File: src/rtl/arb_pkg.sv
// Shared arbiter definitions: FSM state encoding, beat counter width and a
// behavioural round-robin pick usable by any arbiter in the codebase.
package arb_pkg;

    typedef enum logic [0:0] {
        IDLE  = 1'b0,
        GRANT = 1'b1
    } arb_state_e;

    localparam int MAX_BURST_LIMIT = 15;
    localparam int MAX_REQ_LIMIT   = 8;

    // Sized for the largest legal MAX_BURST so every instance can share it.
    localparam int CNT_W = $clog2(MAX_BURST_LIMIT + 1);

    // One-hot of the first set request at or after ptr, wrapping at n.
    function automatic logic [MAX_REQ_LIMIT-1:0] rr_pick(
        input logic [MAX_REQ_LIMIT-1:0] req,
        input logic [2:0]               ptr,
        input int                       n
    );
        logic [MAX_REQ_LIMIT-1:0] pick;
        logic                     found;
        int                       idx;
        pick  = '0;
        found = 1'b0;
        for (int k = 0; k < MAX_REQ_LIMIT; k++) begin
            idx = (int'(ptr) + k) % n;
            if (k < n && !found && req[idx]) begin
                pick[idx] = 1'b1;
                found     = 1'b1;
            end
        end
        return pick;
    endfunction

endpackage

File: src/rtl/rr_priority_pick.sv
// Round-robin priority picker: rotate so ptr lands on bit 0, isolate the
// lowest set bit, rotate back. Purely combinational.
module rr_priority_pick #(
    parameter  int N  = 4,
    localparam int PW = $clog2(N)
) (
    input  logic [N-1:0]  i_req,
    input  logic [PW-1:0] i_ptr,
    output logic [N-1:0]  o_onehot,
    output logic [PW-1:0] o_idx,
    output logic          o_any
);

    logic [N-1:0] w_rot;
    logic [N-1:0] w_first;

    always_comb begin
        w_rot    = N'({i_req, i_req} >> i_ptr);
        // Two's-complement trick keeps only the lowest set bit.
        w_first  = w_rot & (~w_rot + N'(1));
        o_onehot = N'(({w_first, w_first} << i_ptr) >> N);
        o_any    = |i_req;
        o_idx    = '0;
        for (int i = 0; i < N; i++) begin
            if (o_onehot[i]) begin
                o_idx = PW'(i);
            end
        end
    end

endmodule

File: src/rtl/rr_burst_arbiter.sv
// Round-robin burst arbiter: grants one requester at a time onto a shared
// valid/ready datapath and caps each grant at MAX_BURST beats.
module rr_burst_arbiter
    import arb_pkg::*;
#(
    parameter  int NREQ      = 4,
    parameter  int WIDTH     = 8,
    parameter  int MAX_BURST = 4,
    localparam int SRC_W     = $clog2(NREQ)
) (
    input  logic                  CLK,
    input  logic                  RST,
    input  logic [NREQ-1:0]       req,
    input  logic [NREQ*WIDTH-1:0] req_data,
    input  logic [NREQ-1:0]       req_last,
    output logic [NREQ-1:0]       gnt,
    output logic                  res_valid,
    output logic [WIDTH-1:0]      res_data,
    output logic                  res_last,
    output logic [SRC_W-1:0]      res_src,
    input  logic                  res_ready,
    output logic                  busy
);

    arb_state_e       r_state;
    arb_state_e       w_next_state;
    logic [SRC_W-1:0] r_ptr;
    logic [SRC_W-1:0] r_src;
    logic [NREQ-1:0]  r_gnt;
    logic [CNT_W-1:0] r_beat_cnt;

    logic [NREQ-1:0]  w_pick_onehot;
    logic [SRC_W-1:0] w_pick_idx;
    logic             w_pick_any;
    logic             w_sel_req;
    logic             w_sel_last;
    logic [WIDTH-1:0] w_sel_data;
    logic             w_at_cap;
    logic             w_xfer;
    logic             w_release;
    logic [SRC_W-1:0] w_ptr_next;

    rr_priority_pick #(
        .N(NREQ)
    ) u_pick (
        .i_req   (req),
        .i_ptr   (r_ptr),
        .o_onehot(w_pick_onehot),
        .o_idx   (w_pick_idx),
        .o_any   (w_pick_any)
    );

    // Output muxes: everything visible to the datapath follows the held grant,
    // and res_ready only feeds internal state.
    always_comb begin
        w_sel_req  = req[r_src];
        w_sel_last = req_last[r_src];
        w_sel_data = req_data[r_src*WIDTH +: WIDTH];
        w_at_cap   = (r_beat_cnt == CNT_W'(MAX_BURST - 1));
        busy       = (r_state == GRANT);
        res_valid  = busy & w_sel_req;
        res_last   = res_valid & (w_sel_last | w_at_cap);
        res_data   = res_valid ? w_sel_data : '0;
        w_xfer     = res_valid & res_ready;
        w_release  = busy & ((w_xfer & res_last) | (~w_sel_req & res_ready));
        w_ptr_next = (r_src == SRC_W'(NREQ - 1)) ? '0 : r_src + SRC_W'(1);
    end

    assign gnt     = r_gnt;
    assign res_src = r_src;

    always_comb begin
        // NOTE: the default comes first so every path assigns the signal;
        // a missing branch would otherwise infer a latch.
        w_next_state = r_state;
        case (r_state)
            IDLE:    if (w_pick_any) w_next_state = GRANT;
            GRANT:   if (w_release)  w_next_state = IDLE;
            default: w_next_state = IDLE;
        endcase
    end

    always_ff @(posedge CLK) begin
        // NOTE: non-blocking assignments so every flop samples pre-edge values.
        if (RST) begin
            r_state <= IDLE;
        end else begin
            r_state <= w_next_state;
        end
    end

    always_ff @(posedge CLK) begin
        if (RST) begin
            r_ptr      <= '0;
            r_src      <= '0;
            r_gnt      <= '0;
            r_beat_cnt <= '0;
        end else begin
            case (r_state)
                IDLE: begin
                    if (w_pick_any) begin
                        r_gnt      <= w_pick_onehot;
                        r_src      <= w_pick_idx;
                        r_beat_cnt <= '0;
                    end
                end
                GRANT: begin
                    // Releasing always forces a dead IDLE cycle before the next grant.
                    if (w_release) begin
                        r_gnt <= '0;
                        r_ptr <= w_ptr_next;
                    end else if (w_xfer) begin
                        r_beat_cnt <= r_beat_cnt + CNT_W'(1);
                    end
                end
                default: begin
                    r_gnt <= '0;
                end
            endcase
        end
    end

endmodule

File: config.mk
export PLATFORM = ihp-sg13g2
export DESIGN_NAME = rr_burst_arbiter
export DESIGN_NICKNAME = d
export VERILOG_FILES = /design/src/rtl/arb_pkg.sv /design/src/rtl/rr_priority_pick.sv /design/src/rtl/rr_burst_arbiter.sv
export SDC_FILE = /design/constraint.sdc
export NUM_CORES = 1
export LEC_CHECK = 0
export ABC_AREA = 1
export BUFFER_PORTS_ARGS = -buffer_cell sg13g2_buf_1
export CAP_MARGIN = 20
export CORE_MARGIN = 22
export CORE_UTILIZATION = 46
export CTS_CLUSTER_DIAMETER = 50
export DETAILED_ROUTE_END_ITERATION = 12
export HOLD_SLACK_MARGIN = 0.03
export PLACE_DENSITY = 0.84
export SLEW_MARGIN = 30
export SYNTH_ARGS = -nofsm -noshare
export SYNTH_HDL_FRONTEND = slang
export SYNTH_SLANG_ARGS = --single-unit
export TNS_END_PERCENT = 20
File: constraint.sdc
create_clock -name CLK -period 1 [get_ports CLK]
set_input_delay 0 -clock CLK [delete_from_list [all_inputs] [get_ports CLK]]
set_output_delay 0 -clock CLK [all_outputs]
set_load 0.01 [all_outputs]
File: ihp-sg13g2_excerpts/config.mk
# Some lines of ihp-sg13g2/config.mk
# A value set with ?= is a default, which the design's own settings replace.
export DONT_USE_CELLS += \
sg13g2_lgcp_1 \
sg13g2_sighold \
sg13g2_slgcp_1 \
sg13g2_dfrbp_2
export CORE_MARGIN ?= 17.5
export PLACE_DENSITY ?= 0.65
export MIN_ROUTING_LAYER    ?= Metal2
export MAX_ROUTING_LAYER    ?= Metal5
File: ihp-sg13g2_excerpts/tech.lef
# Some lines of ihp-sg13g2/lef/sg13g2_tech.lef
LAYER Metal2
  TYPE ROUTING ;
  DIRECTION VERTICAL ;
  PITCH 0.48 ;
  WIDTH 0.20 ;
END Metal2
LAYER Metal3
  TYPE ROUTING ;
  DIRECTION HORIZONTAL ;
  PITCH 0.42 ;
  WIDTH 0.20 ;
END Metal3
LAYER Metal4
  TYPE ROUTING ;
  DIRECTION VERTICAL ;
  PITCH 0.48 ;
  WIDTH 0.20 ;
END Metal4
LAYER Metal5
  TYPE ROUTING ;
  DIRECTION HORIZONTAL ;
  PITCH 0.42 ;
  WIDTH 0.20 ;
END Metal5
# Some lines of ihp-sg13g2/lef/sg13g2_stdcell.lef
SITE CoreSite
  CLASS CORE ;
  SIZE 0.48 BY 3.78 ;
END CoreSite
File: ihp-sg13g2_excerpts/setRC.tcl
# Some lines of ihp-sg13g2/setRC.tcl
# Resistance in kohm and capacitance in pF, per um of wire. Final timing uses extracted values instead.
set_layer_rc -layer Metal2 -resistance 2.53519E-03 -capacitance 1.69121E-04
set_layer_rc -layer Metal3 -resistance 1.54329E-03 -capacitance 1.82832E-04
set_layer_rc -layer Metal4 -resistance 6.31424E-04 -capacitance 1.66454E-04
set_layer_rc -layer Metal5 -resistance 6.84051E-04 -capacitance 8.57431E-05
set_wire_rc -signal -resistance 2.07259E-03 -capacitance 1.73072E-04
set_wire_rc -clock -resistance 2.48603E-03 -capacitance 1.44812E-04
File: ihp-sg13g2_excerpts/cells.lib
/* Excerpt of the cell library that the flow read, with its values unchanged. It holds, for a
   selection of cell families, the type with the most instances after synthesis of the first run. It
   also covers part of the worst setup path after synthesis of the first run. Some of that path's
   arcs have their delay table, with only the index points near the path's slews and loads. Other
   cells, attributes and tables are omitted. */
/* ihp-sg13g2/lib/sg13g2_stdcell_typ_1p20V_25C.lib */
library (sg13g2_stdcell_typ_1p20V_25C) {
  delay_model : table_lookup;
  capacitive_load_unit (1,pf);
  leakage_power_unit : "1pW";
  time_unit : "1ns";
  voltage_unit : "1V";
  input_threshold_pct_fall : 50;
  input_threshold_pct_rise : 50;
  nom_temperature : 25;
  nom_voltage : 1.2;
  output_threshold_pct_fall : 50;
  output_threshold_pct_rise : 50;
  slew_lower_threshold_pct_fall : 20;
  slew_lower_threshold_pct_rise : 20;
  slew_upper_threshold_pct_fall : 80;
  slew_upper_threshold_pct_rise : 80;
  operating_conditions (sg13g2_stdcell_typ_1p20V_25C) {
    process : 1;
    temperature : 25;
    voltage : 1.2;
  }
  lu_table_template (TIMING_DELAY_7x7ds1) {
    variable_1 : input_net_transition;
    variable_2 : total_output_net_capacitance;
  }
  cell (sg13g2_a21oi_1) {
    area : 9.072;
    cell_leakage_power : 114.477;
    pin (Y) {
      direction : "output";
      function : "!((A1*A2)+B1)";
      max_capacitance : 0.3;
    }
    pin (A1) {
      direction : "input";
      capacitance : 0.00301392;
    }
    pin (A2) {
      direction : "input";
      capacitance : 0.00304949;
    }
    pin (B1) {
      direction : "input";
      capacitance : 0.00287829;
    }
  }
  cell (sg13g2_a21oi_2) {
    area : 14.5152;
    pin (Y) {
      direction : "output";
      function : "!((A1*A2)+B1)";
      max_capacitance : 0.6;
      timing () {
        related_pin : "A1";
        timing_sense : negative_unate;
        timing_type : combinational;
        cell_fall (TIMING_DELAY_7x7ds1) {
          index_1 ("0.0966, 0.174, 0.3294");
          index_2 ("0.001, 0.0468, 0.078");
          values ( \
            "0.0637239, 0.17566, 0.240317", \
            "0.0806653, 0.212489, 0.280869", \
            "0.103948, 0.270867, 0.350547" \
          );
        }
      }
    }
    pin (A1) {
      direction : "input";
      capacitance : 0.00581304;
    }
    pin (A2) {
      direction : "input";
      capacitance : 0.00608028;
    }
    pin (B1) {
      direction : "input";
      capacitance : 0.00564011;
    }
  }
  cell (sg13g2_and2_1) {
    area : 9.072;
    pin (X) {
      direction : "output";
      function : "(A*B)";
      max_capacitance : 0.3;
      timing () {
        related_pin : "B";
        timing_sense : positive_unate;
        timing_type : combinational;
        cell_fall (TIMING_DELAY_7x7ds1) {
          index_1 ("0.0186, 0.0966");
          index_2 ("0.001, 0.0234");
          values ( \
            "0.0614448, 0.117965", \
            "0.0973659, 0.155017" \
          );
        }
      }
    }
    pin (A) {
      direction : "input";
      capacitance : 0.00254256;
    }
    pin (B) {
      direction : "input";
      capacitance : 0.00253612;
    }
  }
  cell (sg13g2_buf_8) {
    area : 23.5872;
    pin (X) {
      direction : "output";
      function : "A";
      max_capacitance : 2.4;
      timing () {
        related_pin : "A";
        timing_sense : positive_unate;
        timing_type : combinational;
        cell_fall (TIMING_DELAY_7x7ds1) {
          index_1 ("0.0186, 0.0966");
          index_2 ("0.001, 0.1872");
          values ( \
            "0.0630408, 0.128584", \
            "0.100198, 0.166951" \
          );
        }
      }
    }
    pin (A) {
      direction : "input";
      capacitance : 0.00856578;
    }
  }
  cell (sg13g2_dfrbpq_1) {
    area : 48.9888;
    cell_leakage_power : 510.516;
    pin (Q) {
      direction : "output";
      function : "IQ";
      max_capacitance : 0.3;
    }
    pin (CLK) {
      direction : "input";
      capacitance : 0.00276968;
    }
    pin (D) {
      direction : "input";
      capacitance : 0.00141962;
    }
    pin (RESET_B) {
      direction : "input";
      capacitance : 0.00508666;
    }
    ff (IQ,IQN) {
      clear : "RESET_B'";
      clocked_on : "CLK";
      next_state : "D";
    }
  }
  cell (sg13g2_inv_1) {
    area : 5.4432;
    cell_leakage_power : 63.0032;
    pin (Y) {
      direction : "output";
      function : "!(A)";
      max_capacitance : 0.3;
    }
    pin (A) {
      direction : "input";
      capacitance : 0.00286745;
    }
  }
  cell (sg13g2_inv_2) {
    area : 7.2576;
    pin (Y) {
      direction : "output";
      function : "!(A)";
      max_capacitance : 0.6;
      timing () {
        related_pin : "A";
        timing_sense : negative_unate;
        timing_type : combinational;
        cell_fall (TIMING_DELAY_7x7ds1) {
          index_1 ("0.0966, 0.174");
          index_2 ("0.001, 0.0468");
          values ( \
            "0.0342181, 0.117249", \
            "0.0429622, 0.15119" \
          );
        }
      }
    }
    pin (A) {
      direction : "input";
      capacitance : 0.00567488;
    }
  }
  cell (sg13g2_nand2_1) {
    area : 7.2576;
    cell_leakage_power : 81.2456;
    pin (Y) {
      direction : "output";
      function : "!(A*B)";
      max_capacitance : 0.3;
      timing () {
        related_pin : "A";
        timing_sense : negative_unate;
        timing_type : combinational;
        cell_fall (TIMING_DELAY_7x7ds1) {
          index_1 ("0.0186, 0.0966, 0.174");
          index_2 ("0.001, 0.0234");
          values ( \
            "0.0301493, 0.124142", \
            "0.0529312, 0.165599", \
            "0.0657727, 0.201198" \
          );
        }
      }
    }
    pin (A) {
      direction : "input";
      capacitance : 0.00288593;
    }
    pin (B) {
      direction : "input";
      capacitance : 0.00297812;
    }
  }
  cell (sg13g2_o21ai_1) {
    area : 9.072;
    cell_leakage_power : 126.64;
    pin (Y) {
      direction : "output";
      function : "!((A1+A2)*B1)";
      max_capacitance : 0.3;
      timing () {
        related_pin : "A2";
        timing_sense : negative_unate;
        timing_type : combinational;
        cell_rise (TIMING_DELAY_7x7ds1) {
          index_1 ("0.0186, 0.0966");
          index_2 ("0.001, 0.0234, 0.039");
          values ( \
            "0.0584838, 0.216364, 0.323736", \
            "0.0878974, 0.251992, 0.359716" \
          );
        }
      }
    }
    pin (A1) {
      direction : "input";
      capacitance : 0.00337155;
    }
    pin (A2) {
      direction : "input";
      capacitance : 0.0033406;
    }
    pin (B1) {
      direction : "input";
      capacitance : 0.00320963;
    }
  }
}
== Cells and area after synthesis of the first run, for the excerpt's cell types ==
{| class="wikitable"
|+ Cells by type
! cell !! count !! total area (µm²)
|-
| nand2_1 || 39 || 283.0
|-
| a21oi_1 || 31 || 281.2
|-
| inv_1 || 22 || 119.8
|-
| o21ai_1 || 15 || 136.1
|-
| dfrbpq_1 || 13 || 636.9
|-
| inv_2 || 3 || 21.8
|-
| buf_8 || 2 || 47.2
|-
| a21oi_2 || 1 || 14.5
|-
| and2_1 || 1 || 9.1
|-
| types not in the excerpt (12) || 86 || 774.7
|-
| total || 213 || 2324.2
|}

== Worst setup path after synthesis of the first run, arc by arc ==
Ideal clock, no wire load.

* Kind: register -> register
* Launch clock arrival: 0.0000 ns

{| class="wikitable"
|+ Arcs
! cell !! arc !! transitions !! input slew (ns) !! fanout !! output load (pF) !! cell delay (ns) !! arrival at the output (ns)
|-
| dfrbpq_1 || CLK->Q || rise->rise || 0.0000 || 7 || 0.0310 || 0.2335 || 0.2335
|-
| inv_2 || A->Y || rise->fall || 0.1335 || 2 || 0.0114 || 0.0600 || 0.2935
|-
| buf_8 || A->X || fall->fall || 0.0425 || 10 || 0.0286 || 0.0842 || 0.3777
|-
| o21ai_1 || A2->Y || fall->rise || 0.0270 || 2 || 0.0087 || 0.1161 || 0.4938
|-
| a21oi_2 || A1->Y || rise->fall || 0.1218 || 3 || 0.0183 || 0.1140 || 0.6078
|-
| nand2_2 || A->Y || fall->rise || 0.0865 || 3 || 0.0088 || 0.0514 || 0.6591
|-
| nand3_1 || A->Y || rise->fall || 0.0412 || 5 || 0.0171 || 0.1515 || 0.8106
|-
| nand2_2 || A->Y || fall->rise || 0.1626 || 4 || 0.0117 || 0.0727 || 0.8833
|-
| nand2_1 || A->Y || rise->fall || 0.0592 || 1 || 0.0025 || 0.0489 || 0.9321
|-
| and2_1 || B->X || fall->fall || 0.0347 || 1 || 0.0014 || 0.0699 || 1.0021
|}

* Data arrival time: 1.0021 ns
* Data required time: 0.8833 ns
* Setup slack: -0.1188 ns

==> results of run 1 <==
-- cell families after synthesis --
| family | share of synthesized area, % |
|---|---|
| xor+xnor | 0.625 |
| buf+inv | 11.1 |
| compound gates | 18.6 |
| flops | 27.4 |
| simple gates | 42.0 |
| other cells | 0.312 |
-- path summary, 6_finish.rpt --
path                            depth (start not counted)          to
worst max-delay path                                   12  res_src[1]
worst min-delay path                                    2      gnt[3]
worst max register to register                         12  res_src[1]
worst min register to register                          2      gnt[0]
-- final cells by class --
cell class / instances / area (sq um)
Timing Repair Buffer: 103 / 816
Sequential cell: 13 / 642
Inverter: 26 / 172
Clock buffer: 3 / 43.5
Fill cell: 279 / 1500
Multi-Input combinational cell: 164 / 1530
Tie cell: 13 / 94.3
Clock inverter: 1 / 5.44
-- layer usage --
layer	wire length, microns	vias to the layer above	GRT usage [%]
Metal3	2990	38	10.4
Metal2	3200	745	15.4
Metal4	160	0	0
Metal1	-	922	-
Metal5	0	-	0
-- sequential cells by signal, indices dropped and copies added (netlist names) --
register	cells
gnt	4
r_beat_cnt	4
r_ptr	2
res_src	2
busy	1
-- worst register-to-register path, stage by stage (launching register included) --
cell      delay, ns
dfrbpq_2       0.22
buf_8          0.09
nand2_2        0.04
nand3_1        0.11
nand2_2        0.07
nand2_2        0.07
nor2_2         0.09
nand2_2        0.06
nand3_1        0.05
nand2_1        0.06
nand2_1        0.04
nor2b_1        0.03
nor2b_1        0.07
-- timing repair --
item                       CTS  global route
pin swaps                    4             8
setup buffers                5             5
setup endpoints to repair   22            22
gates resized for setup     25            23
-- per-stage QoR --
step | power, mW | worst slack (ns)
floorplan | 1.16 | -0.0727
global placement | 1.35 | -0.0671
detailed placement | 1.36 | -0.0991
CTS | 1.63 | -0.0725
global route | 1.79 | -0.216
finish | 1.69 | -0.135
-- power by group --
part	internal (mW)	total [mW]	switching (mW)
combinational	0.283	0.667	0.384
sequential	0.764	0.793	0.0288
clock	0.114	0.227	0.113
-- placed cells by master (no fill, tap or decap), drive strengths merged --
cell / instances
buf: 106
nand2: 43
nand3: 37
a21oi: 32
inv: 27
nand2b: 20
o21ai: 15
tiehi: 13
dfrbpq: 13
nor2: 9
nor3: 3
nor2b: 2
nand3b: 1
and2: 1
xor2: 1
==> metrics.csv, run 1 <==
metric;value;unit
fanout_violations;0;
syn_inst;213;
overflow;0;
slew_violations;0;
clockRootBuffer;buf_4;
grt_pass1_vias;1694;
grt_pass1_wl;9490;microns
placed_area;3010;sq um
grt_max_degree;9;
slowest_stage;dfrbpq_2;
clock_sinks;13;
drive_gt1_share;18.6;%
slew_headroom;94.0;%
syn_area;2320;sq um
min_period;1.13;ns
path_delay_family;simple AND/OR/NAND/NOR gates;
routed_wl;6350;microns
rows;18;
yosys-top-cells-area;dfrbpq_1 27%, nand3_1 14%, nand2_1 12%, a21oi_1 12%, nand2b_1 7.8%;
final_cell_area;3300;sq um
cap_violations;0;
finalCritPeriodShare;113;%
min_from;RST;
io_buffers;59;
ys_ff_latch;13;
ir_drop;0.00948;V
status;finished, violations left;
reg2reg_from;r_ptr[0];
synth_cell_type_count;21;
via_count;1705;
core_area;4800;sq um
hold_buffers;0;
startpoint;r_ptr[0];
finalHoldViolations;0;
drtAntennaViolNets;0;
ctsLongestPathBuffers;2;
path_common_cell;nand2_2;
critPathKind;reg -> reg;
worstSkewPairLatency;0.18;ns
tns;-1.25;ns
instances_no_fill;323;
dp_cells;309;
max_freq;0.881;GHz
power.density;511;nW/um^2
setup_slack;-0.135;ns
initial_core_util;48.4;%
gp_congestion;0.527;
yosys.area.top_type;dfrbpq_1;
hpwlAfterDp;4950;microns
die_h;115;microns
path_buf_inv;1;
dr.pass1.iters;4;
cts_tree;built;
synthTopCellsByCount;39 x nand2_1, 37 x nand3_1, 31 x a21oi_1, 22 x inv_1, 20 x nand2b_1;
worstPathArrival;1.18;ns
drt-vias-per-instance;5.28;
drt_iter0_markers;84;
max_stage_delay;0.22;ns
die_x;115;microns
utilization;68.7;%
clkTransAtPathRegs;0.05;ns
ys.warnings.count;1;
num-nets-final;367;
antenna_found_initial;0;
worst_pin_slew;0.152;ns
num_antenna_cells;0;
wire_per_inst;19.6;microns
p_leak;107;nW
nWellTaps;0;
rsz0062_at_grt;true;
hp-class;in -> reg;
required;1.05;ns
yosysMostFrequentCell;nand2_1;
htree_num_levels;1;
io_pins;60;
ys_seq_area_share;27.4;%
end_kind;flop;
setup.worst_path.start_class;flop;
cts_buffers;3;
synth_flop_cell;dfrbpq_1;
die_area;13200;sq um
crit_chain;buf_8 -> nand2_2 -> nand3_1 -> nand2_2 -> nand2_2 -> nor2_2 -> nand2_2 -> nand3_1 -> nand2_1 -> nand2_1 -> nor2b_1 -> nor2b_1;
worstPathMaxFanout;5;
rrSetupSlack;-0.13;ns
track_usage;6.29;%
synth_top_area_share;27.4;%
drc_errors;0;
violations;setup timing;
whs;0.0503;ns
postSynthAreaPerCell;10.9;sq um
clock_skew;0.00270;ns
area_growth;42.0;%
setup_viol;22;
(Power assumes the default switching activity.)
==> run 2: changes to the inputs <==
--- a/config.mk
+++ b/config.mk
@@ -9,11 +9,11 @@
 export BUFFER_PORTS_ARGS = -buffer_cell sg13g2_buf_1
 export CAP_MARGIN = 20
 export CORE_MARGIN = 22
-export CORE_UTILIZATION = 46
+export CORE_UTILIZATION = 51
 export CTS_CLUSTER_DIAMETER = 50
 export DETAILED_ROUTE_END_ITERATION = 12
 export HOLD_SLACK_MARGIN = 0.03
-export PLACE_DENSITY = 0.84
+export PLACE_DENSITY = 0.88
 export SLEW_MARGIN = 30
 export SYNTH_ARGS = -nofsm -noshare
 export SYNTH_HDL_FRONTEND = slang
==> constraint.sdc (replaced) <==
create_clock -name CLK -period 1.25 [get_ports CLK]
set_input_delay 0 -clock CLK [delete_from_list [all_inputs] [get_ports CLK]]
set_output_delay 0 -clock CLK [all_outputs]
set_load 0.01 [all_outputs]
==> run 2 against run 1 <==
Effect of this change: the run now ends clean; die area decreased by 6.1%; register-to-register slack improved by 0.21 ns; via count decreased by 5.9%; first-iteration DRC count decreased by 15%; critical path depth decreased by 3; final area decreased by 9.2%; cell count decreased by 6.8%; clock power decreased by 36%; clock skew increased by 0.0053 ns; core utilization increased by 0.67 points; sequential share of layout area increased by 2.0 points; non-clock buffer count decreased by 22; critical endpoint is now gnt[2]; largest cell class unchanged; largest power group unchanged.
==> metrics.csv, run 2 (synthesis results as in run 1) <==
metric;value;unit;change
status;finished, final reports clean;;
num-nets-final;345;;-6.0%
grt_max_degree;9;;unchanged
p_clk_share;11.9;%;-1.5 points
final_common_cell;buf_1;;
htree_num_levels;1;;unchanged
fanout_violations;0;;unchanged
multi_input_area;1460;sq um;-4.6%
hold_depth;5;;+3
die_area;12400;sq um;-6.1%
routed_wl;6020;microns;-5.1%
antenna_found_initial;0;;unchanged
worstPathMaxFanout;7;;+2
setup_viol;0;;-100%
instances_no_fill;301;;-6.8%
clock_sinks;13;;unchanged
fill_cells;241;;-14%
finalHoldViolations;0;;unchanged
gp_congestion;0.574;;+9.1%
io_buffers;59;;unchanged
path_delay_family;compound AO/OA/AOI/OAI gates;;
register_area;644;sq um;+0.28%
drtAntennaViolNets;0;;unchanged
seq_power_share;51.5;%;+4.5 points
max_stage_delay;0.22;ns;about the same
die_h;112;microns;-3.1%
final_cell_area;3000;sq um;-9.2%
pre_cts_ws;0.0121;ns;+0.111 ns
hpwlAfterDp;5080;microns;+2.7%
ir_drop;0.00466;V;-51%
max_freq;0.854;GHz;-3.1%
min_period;1.17;ns;+0.0362 ns
worstSkewPairLatency;0.18;ns;about the same
path_buf_inv;2;;+1
worstPathArrival;1.24;ns;+0.06 ns
overflow;0;;unchanged
wire_per_inst;20.0;microns;+1.9%
die_x;112;microns;-3.1%
drive_gt1_share;10.6;%;-7.9 points
clkTransAtPathRegs;0.09;ns;+0.04 ns
dr_wl_metal3;2590;microns;-13%
via_count;1604;;-5.9%
grt_pass1_wl;9370;microns;-1.2%
rrSetupSlack;0.08;ns;+0.21 ns
core_area;4320;sq um;-10%
ctsLongestPathBuffers;2;;unchanged
slew_headroom;92.6;%;-1.3 points
drt-metal2-wl;3260;microns;+1.9%
final_cell_mix;71 x buf_1, 37 x nand3_1, 37 x nand2_1, 27 x a21oi_1, 23 x inv_1;;
cts_buffers;3;;unchanged
whs;0.119;ns;+0.0690 ns
dp_cells;292;;-5.5%
worst_pin_slew;0.185;ns;+0.0335 ns
cts_tree;built;;
num_antenna_cells;0;;unchanged
initial_core_util;53.8;%;+5.4 points
min_from;res_ready;;
rows;17;;-1
grt_pass1_vias;1535;;-9.4%
slew_violations;0;;unchanged
worst_r2r_endpoint;gnt[2];;
critPathKind;reg -> reg;;
drt_iter0_markers;71;;-15%
drt-vias-per-instance;5.33;;+0.95%
io_pins;60;;unchanged
cap_violations;0;;unchanged
hold_end;r_ptr[1];;
finalCritPeriodShare;93.7;%;-20 points
reg2reg_from;res_src[0];;
p_leak;94.6;nW;-11%
placed_area;2860;sq um;-4.9%
p_comb_share;36.6;%;-3.0 points
setup_slack;0.0790;ns;+0.214 ns
drc_errors;0;;unchanged
crit_chain;buf_1 -> o21ai_1 -> a21oi_2 -> nand2_2 -> nand2_1 -> nand2_2 -> buf_2 -> nand3_1 -> a21oi_2;;
switchingPower;388;uW;-26%
end_kind;flop;;
route.metal4.wl;171;microns;+6.9%
worstRegToRegCells;9;;-3
utilization;69.4;%;+0.67 points
dr.pass1.iters;4;;unchanged
hp-class;in -> reg;;
track_usage;6.65;%;+0.36 points
tns;0;ns;+1.25 ns
slowest_stage;dfrbpq_2;;
required;1.31;ns;+0.26 ns
clockRootBuffer;buf_2;;
power.density;407;nW/um^2;-20%
internal-power;833;uW;-28%
setup.worst_path.start_class;flop;;
power.total;1.22;mW;-28%
nWellTaps;0;;unchanged
p_sw_share;31.7;%;+0.58 points
area_growth;29.0;%;
clock_skew;0.00802;ns;+0.00531 ns
run 2: changes by cell type in the layout (fill, tap and decap cells not counted), moves of 5 or more:
cell	change
a21oi_1	+7
a21oi_2	-7
buf_1	-13
nand2_1	+8
nand2_2	-8
buf_2	-5
run 2: power groups by stage:
stage / Combinational [mW] / Clock (mW) / Sequential [mW]
global placement: 0.406 / 0 / 0.638
detailed placement: 0.414 / 0 / 0.640
finish: 0.447 / 0.145 / 0.628
global route: 0.504 / 0.164 / 0.631
CTS: 0.420 / 0.141 / 0.628
floorplan: 0.290 / 0 / 0.638
run 2: what timing repair did:
| action | CTS | global route |
|---|---|---|
| endpoints found under the setup margin | 5 | 17 |
| pin swaps | 0 | 1 |
| hold endpoints to repair | 4 | 0 |
| setup buffers | 0 | 4 |
| resized for setup | 3 | 16 |
| hold buffers | 1 | 0 |
run 2: area by class of cell:
class,instances,area share [%]
tie,13,3.15
clock buffer,3,0.908
sequential,13,21.5
timing repair buffer,81,20.6
multi-input combinational,164,48.5
clock inverter,1,0.182
inverter,26,5.08
run 2: tightest hold or removal path, delay by kind of cell:
kind	cells	cell delay [ns]
AND/OR/NAND/NOR	2	0.11
AO/OA/AOI/OAI	1	0.07
buffers and inverters	2	0.10
run 2: worst max-delay path by stage:
stage / startpoint / endpoint / slack (ns) / cells past startpoint
6_report: res_src[0] / gnt[2] / 0.08 / 9
5_1_grt: res_src[0] / gnt[2] / -0.03 / 9
4_1_cts: res_src[1] / res_data[3] / 0.005 / 7
3_5_place_dp: res_src[0] / gnt[2] / 0.01 / 10
3_3_place_gp: res_src[0] / r_beat_cnt[3] / 0.09 / 9
2_1_floorplan: res_src[0] / r_beat_cnt[0] / 0.13 / 9
run 2: routing by layer:
metal   vias up  share of wire (%)  global-route usage, %
Metal4        0                2.8                      0
Metal1      870                  -                      -
Metal5        -                  0                      0
Metal2      690                 54                   17.4
Metal3       44                 43                   10.2
